## src/rtl/seq_alu.sv

```systemverilog
// seq_alu: valid/ready ALU with an accumulator operand, shifts and result/flag registers.
// Define SEQ_ALU_MUL_EN to build opcode 11 as a shift-add multiplier; without it opcode 11 is illegal.
module seq_alu #(
    parameter int WIDTH = 4,
    parameter int SHW   = $clog2(WIDTH)
) (
    input  logic             clk,
    input  logic             rst,
    input  logic             in_valid,
    output logic             in_ready,
    input  logic [3:0]       in_op,
    input  logic             in_acc,
    input  logic [WIDTH-1:0] in_a,
    input  logic [WIDTH-1:0] in_b,
    output logic             out_valid,
    input  logic             out_ready,
    output logic [WIDTH-1:0] out_res,
    output logic             out_cout,
    output logic             out_ovf,
    output logic             out_zero,
    output logic             out_err
);

    // state | meaning
    // IDLE  | no result held, ready for a request
    // BUSY  | multiplier iterating, request inputs ignored
    // DONE  | result registers hold an unconsumed result
    typedef enum logic [1:0] {
        S_IDLE = 2'd0,
        S_BUSY = 2'd1,
        S_DONE = 2'd2
    } state_t;

    state_t           state_q, state_d;
    logic [WIDTH-1:0] acc_q, acc_d;
    logic [WIDTH-1:0] res_q, res_d;
    logic             cout_q, cout_d;
    logic             ovf_q, ovf_d;
    logic             zero_q, zero_d;
    logic             err_q, err_d;
    logic             valid_q, valid_d;

    logic             accept;
    logic [WIDTH-1:0] op_a;
    logic [SHW-1:0]   shamt;
    logic [WIDTH:0]   sum_add;
    logic [WIDTH:0]   sum_sub;
    logic [WIDTH-1:0] alu_res;
    logic             alu_cout;
    logic             alu_ovf;
    logic             alu_err;

`ifdef SEQ_ALU_MUL_EN
    localparam int         CW     = $clog2(WIDTH + 1);
    localparam logic [3:0] OP_MUL = 4'd11;

    logic [2*WIDTH-1:0] prod_q, prod_d;
    logic [2*WIDTH-1:0] mcand_q, mcand_d;
    logic [WIDTH-1:0]   mplier_q, mplier_d;
    logic [CW-1:0]      cnt_q, cnt_d;
    logic [2*WIDTH-1:0] prod_step;
`endif

    assign in_ready  = (state_q == S_IDLE) || ((state_q == S_DONE) && out_ready);
    assign accept    = in_valid && in_ready;
    assign out_valid = valid_q;
    assign out_res   = res_q;
    assign out_cout  = cout_q;
    assign out_ovf   = ovf_q;
    assign out_zero  = zero_q;
    assign out_err   = err_q;

    // Accumulator already holds the result being consumed when a request lands in DONE.
    always_comb begin
        op_a     = in_acc ? acc_q : in_a;
        shamt    = in_b[SHW-1:0];
        sum_add  = {1'b0, op_a} + {1'b0, in_b};
        sum_sub  = {1'b0, op_a} + {1'b0, ~in_b} + {{WIDTH{1'b0}}, 1'b1};
        alu_res  = '0;
        alu_cout = 1'b0;
        alu_ovf  = 1'b0;
        alu_err  = 1'b0;
        case (in_op)
            4'd0: begin
                alu_res  = sum_add[WIDTH-1:0];
                alu_cout = sum_add[WIDTH];
                alu_ovf  = (op_a[WIDTH-1] == in_b[WIDTH-1]) && (sum_add[WIDTH-1] != op_a[WIDTH-1]);
            end
            4'd1: begin
                alu_res  = sum_sub[WIDTH-1:0];
                alu_cout = sum_sub[WIDTH];
                alu_ovf  = (op_a[WIDTH-1] != in_b[WIDTH-1]) && (sum_sub[WIDTH-1] != op_a[WIDTH-1]);
            end
            4'd2:  alu_res = ~op_a;
            4'd3:  alu_res = op_a & in_b;
            4'd4:  alu_res = op_a | in_b;
            4'd5:  alu_res = op_a ^ in_b;
            4'd6:  alu_res = {{(WIDTH-1){1'b0}}, ($signed(op_a) < $signed(in_b))};
            4'd7:  alu_res = {{(WIDTH-1){1'b0}}, (op_a == in_b)};
            4'd8:  alu_res = op_a << shamt;
            4'd9:  alu_res = op_a >> shamt;
            4'd10: alu_res = $signed(op_a) >>> shamt;
            default: alu_err = 1'b1;
        endcase
    end

    always_comb begin
        state_d = state_q;
        acc_d   = acc_q;
        res_d   = res_q;
        cout_d  = cout_q;
        ovf_d   = ovf_q;
        zero_d  = zero_q;
        err_d   = err_q;
        valid_d = valid_q;
`ifdef SEQ_ALU_MUL_EN
        prod_d    = prod_q;
        mcand_d   = mcand_q;
        mplier_d  = mplier_q;
        cnt_d     = cnt_q;
        prod_step = prod_q + (mplier_q[0] ? mcand_q : '0);

        if (accept && (in_op == OP_MUL)) begin
            state_d  = S_BUSY;
            valid_d  = 1'b0;
            prod_d   = '0;
            mcand_d  = {{WIDTH{1'b0}}, op_a};
            mplier_d = in_b;
            cnt_d    = CW'(WIDTH);
        end else
`endif
        if (accept) begin
            state_d = S_DONE;
            valid_d = 1'b1;
            res_d   = alu_res;
            cout_d  = alu_cout;
            ovf_d   = alu_ovf;
            zero_d  = (alu_res == '0);
            err_d   = alu_err;
            acc_d   = alu_res;
        end else begin
            case (state_q)
                S_DONE: begin
                    if (out_ready) begin
                        state_d = S_IDLE;
                        valid_d = 1'b0;
                    end
                end
`ifdef SEQ_ALU_MUL_EN
                // Last partial product folds straight into the result registers.
                S_BUSY: begin
                    prod_d   = prod_step;
                    mcand_d  = mcand_q << 1;
                    mplier_d = mplier_q >> 1;
                    cnt_d    = cnt_q - 1'b1;
                    if (cnt_q == CW'(1)) begin
                        state_d = S_DONE;
                        valid_d = 1'b1;
                        res_d   = prod_step[WIDTH-1:0];
                        cout_d  = |prod_step[2*WIDTH-1:WIDTH];
                        ovf_d   = 1'b0;
                        zero_d  = (prod_step[WIDTH-1:0] == '0);
                        err_d   = 1'b0;
                        acc_d   = prod_step[WIDTH-1:0];
                    end
                end
`endif
                default: ;
            endcase
        end
    end

    always_ff @(posedge clk or negedge rst) begin
        if (!rst) begin
            state_q  <= S_IDLE;
            acc_q    <= '0;
            res_q    <= '0;
            cout_q   <= 1'b0;
            ovf_q    <= 1'b0;
            zero_q   <= 1'b0;
            err_q    <= 1'b0;
            valid_q  <= 1'b0;
`ifdef SEQ_ALU_MUL_EN
            prod_q   <= '0;
            mcand_q  <= '0;
            mplier_q <= '0;
            cnt_q    <= '0;
`endif
        end else begin
            state_q  <= state_d;
            acc_q    <= acc_d;
            res_q    <= res_d;
            cout_q   <= cout_d;
            ovf_q    <= ovf_d;
            zero_q   <= zero_d;
            err_q    <= err_d;
            valid_q  <= valid_d;
`ifdef SEQ_ALU_MUL_EN
            prod_q   <= prod_d;
            mcand_q  <= mcand_d;
            mplier_q <= mplier_d;
            cnt_q    <= cnt_d;
`endif
        end
    end

endmodule

```

## config.mk

```make
export PLATFORM = asap7
export DESIGN_NAME = seq_alu
export DESIGN_NICKNAME = d
export VERILOG_FILES = /design/src/rtl/seq_alu.sv
export SDC_FILE = /design/constraint.sdc
export NUM_CORES = 1
export LEC_CHECK = 0
export BUFFER_PORTS_ARGS = -buffer_cell BUFx4_ASAP7_75t_R
export CAP_MARGIN = 0
export CORE_ASPECT_RATIO = 0.5
export CORE_MARGIN = 0.75
export CORE_UTILIZATION = 60
export CORNER = TC
export CTS_BUF_LIST = BUFx4_ASAP7_75t_R
export CTS_CLUSTER_DIAMETER = 5
export CTS_CLUSTER_SIZE = 14
export DETAILED_ROUTE_END_ITERATION = 8
export PLACE_DENSITY = 0.88
export SLEW_MARGIN = 20
export SYNTH_ARGS = -nofsm -noshare
export SYNTH_HDL_FRONTEND = slang
export SYNTH_SLANG_ARGS = --single-unit
```

## constraint.sdc

```tcl
# times in ps, capacitances in fF
create_clock -name clk -period 1285 [get_ports clk]
set_input_delay 257 -clock clk [delete_from_list [all_inputs] [get_ports clk]]
set_output_delay 257 -clock clk [all_outputs]
set_load 3 [all_outputs]
```

== After elaboration in Yosys (flattened, before gate mapping) ==
Index checks and enable logic that the tools add are counted.

* Bits in registers: 11
* Output and inout port bits: 10
* Word-level logic and storage cells: 58
* Input port bits: 17

* Bitwise logic cells: 5
* $lt $le $gt $ge: 1
* Mux-type cells: 11
* Equality and inequality tests: 16
* Reduce and logical (&&, ||, !) cells: 12
* Add/sub/neg operators: 3
* Shift operators: 3

{| class="wikitable"
|+ Operators by type and width
! kind !! count
|-
| case mux 4 bit (11 select lines) || 1
|-
| == test 4 x 3 -> 1 bit (second input constant) || 4
|-
| == test 4 bit (second input constant) || 3
|-
| OR reduction 11 bit || 1
|-
| adder 4 x 4 -> 5 bit || 2
|-
| == test 4 x 2 -> 1 bit (second input constant) || 2
|-
| zero test 4 bit || 2
|-
| inverter 4 bit || 2
|-
| 2-to-1 mux 2 bit || 3
|-
| adder 5 x 1 -> 5 bit (second input constant) || 1
|-
| AND 4 bit || 1
|-
| == test 4 x 1 -> 1 bit (second input constant) || 1
|-
| == test 4 bit || 1
|-
| logical AND 1 bit || 4
|-
| less-than comparator 4 bit || 1
|-
| 2-to-1 mux 1 bit || 4
|-
| 2-to-1 mux 4 bit || 1
|-
| bitwise OR 4 bit || 1
|-
| case mux 1 bit (2 select lines) || 2
|-
| nonzero test 2 bit || 2
|-
| left shift 4 x 2 -> 4 bit || 1
|-
| >> shifter 4 x 2 -> 4 bit || 1
|-
| >>> shifter 4 x 2 -> 4 bit || 1
|-
| bitwise XOR 4 bit || 1
|-
| other kinds (6) || 8
|}

== Depth between registers and ports, before layout ==
Gate-level depths: netlist of the first run.

* Depth in word-level cells: 6
* Depth in mapped cells: 11

== Worst setup path after synthesis of the first run ==
No wires, ideal clock.

* Path kind: input to register
* From: in in_acc
* To: reg zero_q (netlist: out_zero)
* Stages: 10
* Slack: 684.2 ps
* Arrival: 579.2 ps
* Required time: 1263.4 ps
* Library setup time: 21.6 ps
* Path buffers: 0
* Cell sequence: INVx1 NAND2x1 NAND2x1 FAx1 FAx1 AO32x1 AO221x1 AO21x1 NOR3x1 AO32x2

* Cells in the longest elaborated chain, start to end: 5
* Elaborated cells on any way between the ends: 15
* Those cells by class: 3 x add/sub; 1 x order compare; 1 x eq/ne; 3 x shift; 2 x mux; 4 x bitwise; 1 x reduce/logical

{| class="wikitable"
|+ RTL lines
! element !! RTL line !! RTL
|-
| from (decl) || 12 || <nowiki>input logic in_acc,</nowiki>
|-
| 2-to-1 mux 4 bit * || 75 || <nowiki>op_a = in_acc ? acc_q : in_a;</nowiki>
|-
| adder 4 x 4 -> 5 bit || 78 || <nowiki>sum_sub = {1'b0, op_a} + {1'b0, ~in_b} + {{WIDTH{1'b0}}, 1'b1};</nowiki>
|-
| adder 5 x 1 -> 5 bit || 78 ||
|-
| case mux 4 bit (11 select lines) * || 83 || <nowiki>case (in_op)</nowiki>
|-
| zero test 4 bit * || 138 || <nowiki>zero_d = (alu_res == '0);</nowiki>
|-
| to (signal assigned) || 195 || <nowiki>zero_q <= zero_d;</nowiki>
|-
| to (decl) || 39 || <nowiki>logic zero_q, zero_d;</nowiki>
|}

Every way passes the cells marked *; elsewhere a longest branch is shown, timed or not.
A chain may end at the register's enable or synchronous reset.

== Worst setup path in the final report of the first run ==
Ends and elaborated chain as after synthesis.

==> results of run 1 <==
==> cell type report <==
class / instances / area [sq um] / area share (%)
multi-input combinational: 157 / 16.7 / 65.5
tie: 9 / 0.394 / 1.54
tap: 30 / 0.875 / 3.43
sequential: 9 / 3.41 / 13.4
clock buffer: 4 / 0.408 / 1.60
inverter: 24 / 1.06 / 4.17
timing repair buffer: 26 / 2.65 / 10.4
==> final timing paths <==
path	start	to	slack [ps]	cells past startpoint
max	in_acc	out_zero	662	11
min	out_err	out_err	71	2
max reg2reg	out_res[1]	out_zero	869	10
min reg2reg	out_err	out_err	71	2
max in group asynchronous	rst	out_cout	1063	1
min in group asynchronous	rst	out_res[0]	209	1
==> critical path, stage by stage <==
cell and delay (ps):
BUFx4 31, INVx1 40, NAND2x1 27, NAND2x1 33
FAx1 46, FAx1 72, AO32x1 38, AO221x1 31
AO21x1 30, NOR3x1 15, AO32x2 28
==> report_power, final <==
group / internal (mW) / total [mW] / switching [mW]
clock: 0.00553 / 0.00817 / 0.00264
sequential: 0.00883 / 0.00972 / 0.000888
combinational: 0.0149 / 0.0304 / 0.0155
==> routing by layer <==
| metal | GRT usage [%] | wire (microns) | up-vias |
|---|---|---|---|
| M5 | 2.19 | 13 | 0 |
| M7 | 0 | 0 | - |
| M4 | 3.00 | 83 | 30 |
| M3 | 21.8 | 239 | 187 |
| M6 | 0 | 0 | 0 |
| M2 | 27.1 | 172 | 1044 |
| M1 | - | - | 755 |
==> Yosys cell counts, drive strengths merged (2+ instances only) <==
library cell,count
AO221,6
AOI21,3
OA211,7
NAND2,15
INV,24
AO32,5
OR2,4
OA21,16
AND4,2
AO21,23
OR4,2
NOR2,4
DFFASRHQN,9
AOI22,2
AND2,25
OR3,10
XNOR2,3
AND3,14
FA,4
AO31,3
BUF,6
==> logic make-up after synthesis <==
| group | count (synthesis) | share of synthesized area, % |
|---|---|---|
| compound gates | 71 | 38.0 |
| xor+xnor | 4 | 2.95 |
| buf+inv | 30 | 7.37 |
| flops | 9 | 15.7 |
| other cells | 1 | 0.201 |
| simple gates | 78 | 32.1 |
| fa+ha+maj | 4 | 3.75 |
==> flip-flops by register name, summed over array words and instances, names as in the netlist <==
| name | count |
|---|---|
| out_ovf | 1 |
| out_valid | 1 |
| out_err | 1 |
| out_cout | 1 |
| out_zero | 1 |
| out_res | 4 |
==> stage by stage <==
| step | total power [mW] | hold slack (ps) | cell area, sq um | worst slack (ps) |
|---|---|---|---|---|
| 3_3_place_gp | 0.0395 | 70.2 | 25.1 | 628 |
| 6_report | 0.0483 | 70.5 | 25.5 | 662 |
| 5_1_grt | 0.0501 | 73.2 | 25.5 | 648 |
| 2_1_floorplan | 0.0332 | 72.6 | 22.1 | 684 |
| 4_1_cts | 0.0481 | 71.0 | 25.5 | 667 |
| 3_5_place_dp | 0.0400 | 70.8 | 25.1 | 616 |
==> summary.md, run 1 <==
| Metric | Value |
|---|---|
| Status | complete, no violations |
| Hold Vio Cnt, Final | 0 |
| Syn Inst Count | 197 |
| Critical Path RT | 1313 ps |
| Post-CTS Resized | 0 |
| Fin nets | 251 |
| Post-Route WL | 508 microns |
| Ranking of synthesized cells by area | DFFASRHQNx1, AND2x2, AO21x1, OA21x2, NAND2x1 |
| Clock Latency Late Sink | 46 ps |
| Synth cell types | 36 |
| Area growth, synth to finish | 17.2% |
| I/O pin cnt | 27 |
| Die outline area | 57.7 sq um |
| Crit end category | flip-flop |
| Post-synthesis sequential area ratio | 15.7% |
| Hpwl dp | 428 microns |
| Residual DRC | 0 |
| First-pass GRT wire length | 836 microns |
| Max cap viols | 0 |
| Final Max Slew Viols | 0 |
| P per Cell Area | 1890 nW/um^2 |
| I/O Buffers | 26 |
| RSZ-0062 raised after global routing | no |
| CP Class | in2reg |
| Post-Synthesis Cell Area | 21.8 sq um |
| Critical path data arrival time | 651 ps |
| GPL Wtd Cong | 0.567 |
| Non-Filler Instances | 259 |
| Vias per cell | 7.78 |
| Most common cell after layout, fill and taps aside | BUFx4 |
| CTS buffer count | 3 |
| Detailed-router iteration count before antenna repair | 4 |
| Clock slew at reported path FFs | 14 ps |
| Fill cell instance count of the final layout | 204 |
| Leakage | 19.7 nW |
| Synth Warn # | 1 |
| Max VDD drop | 0.560 mV |
| Core Area | 34.3 sq um |
| Critical Path Fanout Max | 11 |
| Min cycle time layout | 623 ps |
| Clock sinks | 9 |
| Post-route ant nets | 0 |
| Setup Fix Bufs, Post-CTS | 0 |
| WL/cell | 1.96 microns |
| Avg Cell Area, Syn | 0.110 sq um |
| Final Core Density | 74.3% |
| Hold/Removal Path Class | reg2reg |
| #FFs+latches synth | 9 |
| Final Skew | 1.27 ps |
| Largest net degree at the start of global routing | 17 |
| Clock Path Buffers | 2 |
| Synth top area share | 15.7% |
| Post-synth top area cell | DFFASRHQNx1 |
| Vias | 2,016 |
| Most frequent cells in the layout | BUFx4, AND2x2, INVx1, AO21x1, OA21x2 |
| Synth Flop Type | DFFASRHQNx1 |
| Critical Path Start Type | input pin |
| Placed insts | 255 |
| H-tree levels | 1 |
| Die height | 5.76 microns |
| CTS Hold Bufs | 0 |
| Final setup viols | 0 |
| Initial core utilization | 63.4% |
| Total gr overflow | 0 |
| Final setup TNS | 0 ps |
| Share of cells above drive strength 1 | 41.5% |
| Vias in the first global route | 1,856 |
| Slew at the pin closest to its max-slew limit | 84.4 ps |
| Rel. slew slack | 73.6% |
| Rows | 15 |
| Gr usage total | 11.2% |
| Final period util | 48.5% |
| Fmax | 1610 MHz |
| Die width | 10.0 microns |
| First DRT Iteration DRCs | 27 |
| Antenna diodes | 0 |
| Async S/R FF share, synth | 100% |
| CTS tree | built |
| CTS Root Buffer Type | BUFx4 |
(Power assumes the default switching activity.)
==> inputs of run 2 (changes only) <==
--- a/config.mk
+++ b/config.mk
@@ -5,6 +5,7 @@
 export SDC_FILE = /design/constraint.sdc
 export NUM_CORES = 1
 export LEC_CHECK = 0
+export ABC_AREA = 1
 export BUFFER_PORTS_ARGS = -buffer_cell BUFx4_ASAP7_75t_R
 export CAP_MARGIN = 0
 export CORE_ASPECT_RATIO = 0.5
@@ -15,7 +16,7 @@
 export CTS_CLUSTER_DIAMETER = 5
 export CTS_CLUSTER_SIZE = 14
 export DETAILED_ROUTE_END_ITERATION = 8
-export PLACE_DENSITY = 0.88
+export PLACE_DENSITY = 0.87
 export SLEW_MARGIN = 20
 export SYNTH_ARGS = -nofsm -noshare
 export SYNTH_HDL_FRONTEND = slang
==> constraint.sdc (replaced) <==
# times in ps, capacitances in fF
create_clock -name clk -period 640 [get_ports clk]
set_input_delay 128 -clock clk [delete_from_list [all_inputs] [get_ports clk]]
set_output_delay 128 -clock clk [all_outputs]
set_load 3 [all_outputs]
==> run 2 against run 1 <==
  * Cell area increased by 13%
  * Combinational power increased by 81%
  * Sequential share of layout area shrank 1.6 points
  * Count of clock-buffer cells in the layout stayed put
  * Register-to-register slack lost 630 ps
  * Critical path type unchanged
==> summary.md, run 2 <==
| Metric | Value |
|---|---|
| P per Cell Area | 3160 nW/um^2 (was 1890 nW/um^2) |
| I/O Buffers | 26 (unchanged) |
| Synth Warn # | 1 (unchanged) |
| Clock Latency Late Sink | 46 ps (about the same) |
| Avg Cell Area, Syn | 0.104 sq um (was 0.110 sq um) |
| Vias per cell | 6.59 (was 7.78) |
| M4 Routed Length | 58 microns (was 83 microns) |
| M3 WL | 236 microns (was 239 microns) |
| Simple-gate area share of the yosys netlist | 41.8% (was 32.1%) |
| Most frequent cells after synthesis | NAND2x1, NOR2x1, INVx1 (was AND2x2, AO21x1, INVx1) |
| Die outline area | 65.1 sq um (was 57.7 sq um) |
| Setup Fix Bufs, Post-CTS | 0 (unchanged) |
| CTS buffer count | 3 (unchanged) |
| Post-route ant nets | 0 (unchanged) |
| I/O pin cnt | 27 (unchanged) |
| Largest family of logic cells by synthesized area | simple AND/OR/NAND/NOR gates (was compound AO/OA/AOI/OAI gates) |
| Fill cell instance count of the final layout | 222 (was 204) |
| Hold Path End | out_zero (was out_err) |
| Reg2reg setup slack | 241 ps (was 869 ps) |
| Largest net degree at the start of global routing | 18 (was 17) |
| Synth top area share | 16.9% (was 15.7%) |
| First DRT Iteration DRCs | 22 (was 27) |
| Hpwl dp | 449 microns (was 428 microns) |
| CTS tree | built (unchanged) |
| Min cycle time layout | 449 ps |
| #FFs+latches synth | 9 (unchanged) |
| Die width | 10.7 microns (was 10.0 microns) |
| Status | complete, no violations (unchanged) |
| Initial core utilization | 64.2% (was 63.4%) |
| GPL Wtd Cong | 0.592 (was 0.567) |
| XOR/XNOR share of the synthesized area | 0% (was 2.95%) |
| Critical Path Start Type | input pin (unchanged) |
| Vias | 2,035 (was 2,016) |
| Final Max Slew Viols | 0 (unchanged) |
| Final setup viols | 0 (unchanged) |
| Residual DRC | 0 (unchanged) |
| Critical Path RT | 669 ps (was 1313 ps) |
| Post-CTS Resized | 0 (unchanged) |
| Final Skew | 1.16 ps (was 1.27 ps) |
| Max reg flops | 4 (unchanged) |
| Post-Route WL | 508 microns (unchanged) |
| Clock sinks | 9 (unchanged) |
| Critical path data arrival time | 478 ps (was 651 ps) |
| Clock Path Buffers | 2 (unchanged) |
| Worst r2r src | out_res[1] (unchanged) |
| Vias in the first global route | 1,845 (was 1,856) |
| WL/cell | 1.64 microns (was 1.96 microns) |
| WHS Path Cells | 2 (unchanged) |
| Max VDD drop | 1.51 mV (was 0.560 mV) |
| Area fraction in compound gates after synthesis | 29.7% (was 38.0%) |
| Synth cell types | 24 (was 36) |
| Final period util | 70.2% |
| Final setup TNS | 0 ps (unchanged) |
| Fin nets | 299 (was 251) |
| Async S/R FF share, synth | 100% (unchanged) |
| Leakage | 20.6 nW (was 19.7 nW) |
| Syn Inst Count | 244 (was 197) |
| CP Class | in2reg (unchanged) |
| Slew at the pin closest to its max-slew limit | 93.6 ps (was 84.4 ps) |
| Core Area | 39.4 sq um (was 34.3 sq um) |
| Area growth, synth to finish | 14.1% (was 17.2%) |
| Post-Synthesis Cell Area | 25.3 sq um (was 21.8 sq um) |
| CTS Root Buffer Type | BUFx4 (unchanged) |
| Post-synthesis sequential area ratio | 13.5% (was 15.7%) |
| Adder-Cell Fraction of Synth Area | 3.23% (was 3.75%) |
| Rel. slew slack | 70.7% (was 73.6%) |
| Gr usage total | 10.5% (was 11.2%) |
| Post-synth top area cell | NAND2x1 (was DFFASRHQNx1) |
| Fmax | 2230 MHz |
| First-pass GRT wire length | 847 microns (was 836 microns) |
| Detailed-router iteration count before antenna repair | 2 (was 4) |
| Max cap viols | 0 (unchanged) |
| Die height | 6.09 microns (was 5.76 microns) |
| Share of cells above drive strength 1 | 17.0% (was 41.5%) |
| Hold wc startpoint | out_zero (was out_err) |
| H-tree levels | 1 (unchanged) |
| Depth of the most critical reg-to-reg path | 11 (was 10) |
| Hold/Removal Path Class | reg2reg (unchanged) |
| Worst R2R End | out_zero (unchanged) |
| Hold slack | 68.4 ps (was 70.5 ps) |
| Crit end category | flip-flop (unchanged) |
| Rows | 16 (was 15) |
| Hold Vio Cnt, Final | 0 (unchanged) |
| Critical Path Fanout Max | 17 (was 11) |
| Clock slew at reported path FFs | 14 ps (about the same) |
| Ranking of synthesized cells by area | NAND2x1, NOR2x1, DFFASRHQNx1, AOI21x1, OAI21x1 (was DFFASRHQNx1, AND2x2, AO21x1, OA21x2, NAND2x1) |
| Total gr overflow | 0 (unchanged) |
| CTS Hold Bufs | 0 (unchanged) |
| Synth Flop Type | DFFASRHQNx1 (unchanged) |
| WL M2 | 199 microns (was 172 microns) |
| Most frequent cells in the layout | NOR2x1, NAND2x1, INVx1 (was BUFx4, AND2x2, INVx1, AO21x1, OA21x2) |
| RSZ-0062 raised after global routing | no (unchanged) |
| Antenna diodes | 0 (unchanged) |
## run 2: how the worst max path moves through the flow
stage | from | end | cells after the start
after floorplan | in_acc | out_zero | 15
after global placement | in_acc | out_zero | 12
after detailed placement | in_acc | out_zero | 12
after CTS | in_acc | out_zero | 12
after global routing | in_acc | out_zero | 12
final | in_acc | out_zero | 12
## run 2: kinds of logic (layout without fill, tap and decap cells)
logic type      count (synthesis)  count (layout)
simple gates                  113             113
compound gates                 66              66
buf+inv                        51              76
flops                           9               9
fa+ha+maj                       4               4
other cells                     1               9
## run 2: metrics by stage
step                worst slack [ps]  area [sq um]  utilization [%]  total power [mW]  cells
global route                     181          28.9             73.3            0.0952    309
global placement                 159          28.5             72.2            0.0739    305
floorplan                        191          25.7                -            0.0628    252
finish                           191          28.9             73.3            0.0913    309
CTS                              195          28.9             73.3            0.0913    309
detailed placement               143          28.5             72.2            0.0746    305
## run 2: worst max-delay path: stages
cell and delay (ps):
BUFx4 41, NOR2x1 29, NOR2x1 39, FAx1 63, FAx1 69, NAND2x1 26, NAND3x1 14, NOR2x1 13
NAND2x1 13, NOR2x1 15, NAND2x1 11, OAI21x1 12
## run 2: power by group
| group | total [mW] | switching, mW | internal (mW) |
|---|---|---|---|
| Clock | 0.0167 | 0.00557 | 0.0111 |
| Combinational | 0.0550 | 0.0352 | 0.0197 |
| Sequential | 0.0196 | 0.00248 | 0.0171 |
| Total | 0.0913 | 0.0433 | 0.0480 |
## run 2: metal layers
metal	vias up	part of all wire [%]	GRT usage, %
M7	-	0	0
M1	808	-	-
M4	24	11	1.39
M6	0	0	0
M3	130	46	20.2
M5	0	2.8	2.19
M2	1073	39	27.0
## run 2: layout make-up
cell class / instances / area, sq um / share of cell area (%)
well taps: 32 / 0.933 / 3.23
tie cells: 9 / 0.394 / 1.36
inverters: 46 / 2.16 / 7.47
repair buffers: 26 / 2.65 / 9.19
multi-input cells: 183 / 18.9 / 65.5
flip-flops and latches: 9 / 3.41 / 11.8
clock buffers: 4 / 0.408 / 1.41
==> inputs of run 3 (changes only) <==
--- a/config.mk
+++ b/config.mk
@@ -5,12 +5,12 @@
 export SDC_FILE = /design/constraint.sdc
 export NUM_CORES = 1
 export LEC_CHECK = 0
-export ABC_AREA = 1
+export ABC_AREA = 0
 export BUFFER_PORTS_ARGS = -buffer_cell BUFx4_ASAP7_75t_R
 export CAP_MARGIN = 0
 export CORE_ASPECT_RATIO = 0.5
 export CORE_MARGIN = 0.75
-export CORE_UTILIZATION = 60
+export CORE_UTILIZATION = 59
 export CORNER = TC
 export CTS_BUF_LIST = BUFx4_ASAP7_75t_R
 export CTS_CLUSTER_DIAMETER = 5
==> constraint.sdc (replaced) <==
# times in ps, capacitances in fF
create_clock -name clk -period 440 [get_ports clk]
set_input_delay 88 -clock clk [delete_from_list [all_inputs] [get_ports clk]]
set_output_delay 88 -clock clk [all_outputs]
set_load 3 [all_outputs]
==> run 3 against run 2 <==
  * Cell area down 9.5%
  * Largest cell class unchanged
  * First-iteration DRC count rose to 2.8 times the previous value
  * Count of clock-buffer cells in the layout did not move
  * Die area decreased by 10%
  * Sequential power increased by 45%
  * Sequential share of layout area increased by 1.2 points
  * Total power increased by 58%
  * Critical path type unchanged
==> summary.md, run 3 (synthesis gave the netlist of run 1 again) <==
| Metric | Value |
|---|---|
| Critical path data arrival time | 426 ps (was 478 ps) |
| Clock sinks | 9 (unchanged) |
| Leakage | 20.4 nW (was 20.6 nW) |
| Hpwl dp | 422 microns (was 449 microns) |
| Final period util | 90.0% |
| Post-route ant nets | 0 (unchanged) |
| Area growth, synth to finish | 20.0% (was 14.1%) |
| Die height | 5.80 microns (was 6.09 microns) |
| CTS Hold Bufs | 0 (unchanged) |
| Most frequent cells in the layout | BUFx4, AND2x2, INVx1, AO21x1, OA21x2 (was NOR2x1, NAND2x1, INVx1) |
| Critical Path Fanout Max | 8 (was 17) |
| I/O Buffers | 26 (unchanged) |
| Hold Vio Cnt, Final | 0 (unchanged) |
| WL/cell | 1.90 microns (was 1.64 microns) |
| Net Switching | 0.0568 mW (was 0.0433 mW) |
| Vias in the first global route | 1,811 (was 1,845) |
| Die width | 10.1 microns (was 10.7 microns) |
| Detailed-router iteration count before antenna repair | 4 (was 2) |
| RSZ-0062 raised after global routing | no (unchanged) |
| Final total power | 0.144 mW (was 0.0913 mW) |
| Final setup viols | 0 (unchanged) |
| Int Pwr | 0.0876 mW (was 0.0480 mW) |
| Die outline area | 58.5 sq um (was 65.1 sq um) |
| Post-Route WL | 505 microns (was 508 microns) |
| Flop pwr share | 19.8% (was 21.5%) |
| Worst Setup SP | in_acc (unchanged) |
| CTS tree | built (unchanged) |
| Total gr overflow | 0 (unchanged) |
| Fmax | 2520 MHz |
| GPL Wtd Cong | 0.587 (was 0.592) |
| P per Cell Area | 5530 nW/um^2 (was 3160 nW/um^2) |
| Slew at the pin closest to its max-slew limit | 60.3 ps (was 93.6 ps) |
| Initial core utilization | 63.0% (was 64.2%) |
| First-pass GRT wire length | 814 microns (was 847 microns) |
| Hold/Removal Path Class | in2async (was reg2reg) |
| Rel. slew slack | 81.1% (was 70.7%) |
| Min cycle time layout | 396 ps |
| Core Area | 34.6 sq um (was 39.4 sq um) |
| CTS buffer count | 3 (unchanged) |
| H-tree levels | 1 (unchanged) |
| Critical Path Start Type | input pin (unchanged) |
| Largest net degree at the start of global routing | 11 (was 18) |
| Vias per cell | 7.73 (was 6.59) |
| First DRT Iteration DRCs | 62 (was 22) |
| Pre-CTS WS | -5.21 ps (was 143 ps) |
| Max reg flops | 4 (unchanged) |
| Critical Path RT | 469 ps (was 669 ps) |
| Sw Share | 39.3% (was 47.4%) |
| Setup Fix Bufs, Post-CTS | 0 (unchanged) |
| Final Skew | 1.41 ps (was 1.16 ps) |
| Fin nets | 258 (was 299) |
| Post-CTS Resized | 0 (unchanged) |
| PnR worst setup slack | 43.9 ps (was 191 ps) |
| Residual DRC | 0 (unchanged) |
| Antenna diodes | 0 (unchanged) |
| Crit end category | flip-flop (unchanged) |
| Clock Path Buffers | 2 (unchanged) |
| Max VDD drop | 1.46 mV (was 1.51 mV) |
| Gr usage total | 11.1% (was 10.5%) |
| Max cap viols | 0 (unchanged) |
| I/O pin cnt | 27 (unchanged) |
| Most common cell after layout, fill and taps aside | BUFx4 |
| CTS Root Buffer Type | BUFx4 (unchanged) |
| Worst r2r src | out_res[0] (was out_res[1]) |
| Clock slew at reported path FFs | 14 ps (about the same) |
| Rows | 15 (was 16) |
| Clock Power Share | 17.2% (was 18.3%) |
| Clock Latency Late Sink | 47 ps (was 46 ps) |
| Vias | 2,055 (was 2,035) |
| Status | complete, no violations (unchanged) |
| CP Class | in2reg (unchanged) |
| Depth of the most critical reg-to-reg path | 11 (unchanged) |
| Final Max Slew Viols | 0 (unchanged) |
| Gate power share | 63.1% (was 60.2%) |
| Share of cells above drive strength 1 | 43.2% (was 17.0%) |
run 3: cell count changes in the layout (fill, tap and decap cells not counted), moves of 16 or more:
cell / change
AOI21x1: -23
AND2x2: +21
NAND2x1: -34
NOR2x1: -45
INVx1: -16
OAI21x1: -23
run 3: path summary, 6_finish.rpt:
| kind | endpoint | slack [ps] |
|---|---|---|
| worst max-delay path | out_zero | 44 |
| worst min-delay path | out_res[1] | 39 |
| worst max register to register | out_zero | 44 |
| worst min register to register | out_err | 72 |
| max in group asynchronous | out_ovf | 388 |
| min in group clk | out_valid | 71 |
run 3: final cells by class:
class	instances	area (sq um)
Multi-Input combinational cell	157	16.7
Fill cell	198	8.43
Sequential cell	9	3.41
Timing Repair Buffer	33	3.27
Inverter	24	1.06
Tap cell	30	0.875
Clock buffer	4	0.408
Tie cell	9	0.394
run 3: metal layers:
| metal | track usage, % | vias up | wire length (microns) |
|---|---|---|---|
| M1 | - | 769 | - |
| M2 | 26.2 | 1074 | 174 |
| M3 | 20.8 | 188 | 226 |
| M4 | 4.31 | 24 | 92 |
| M5 | 2.85 | 0 | 11 |
| M6 | 0 | 0 | 0 |
| M7 | 0 | - | 0 |
run 3: worst max-delay path, stage by stage:
cell	delay, ps
BUFx4	29
INVx1	20
AND2x2	26
OR2x2	21
AND2x2	22
FAx1	22
FAx1	60
AO32x1	33
AO221x1	31
AO21x1	29
NOR3x1	15
AO32x2	28
run 3: power by group through the flow:
stage | Combinational (mW) | Sequential (mW) | Clock, mW
4_1_cts | 0.0906 | 0.0284 | 0.0248
3_3_place_gp | 0.0894 | 0.0288 | 0
3_5_place_dp | 0.0906 | 0.0286 | 0
6_report | 0.0910 | 0.0285 | 0.0248
2_1_floorplan | 0.0687 | 0.0282 | 0
5_1_grt | 0.0950 | 0.0288 | 0.0259
run 3: per-stage QoR:
stage	area, sq um	hold WS [ps]	utilization [%]	std cells	setup TNS, ps
6_report	26.1	38.6	75.6	266	0
5_1_grt	26.1	37.7	75.6	266	0
4_1_cts	26.1	38.6	75.6	266	0
3_5_place_dp	25.7	72.0	74.4	262	-5.21
3_3_place_gp	25.7	70.0	74.4	262	0
2_1_floorplan	22.1	66.8	-	205	0
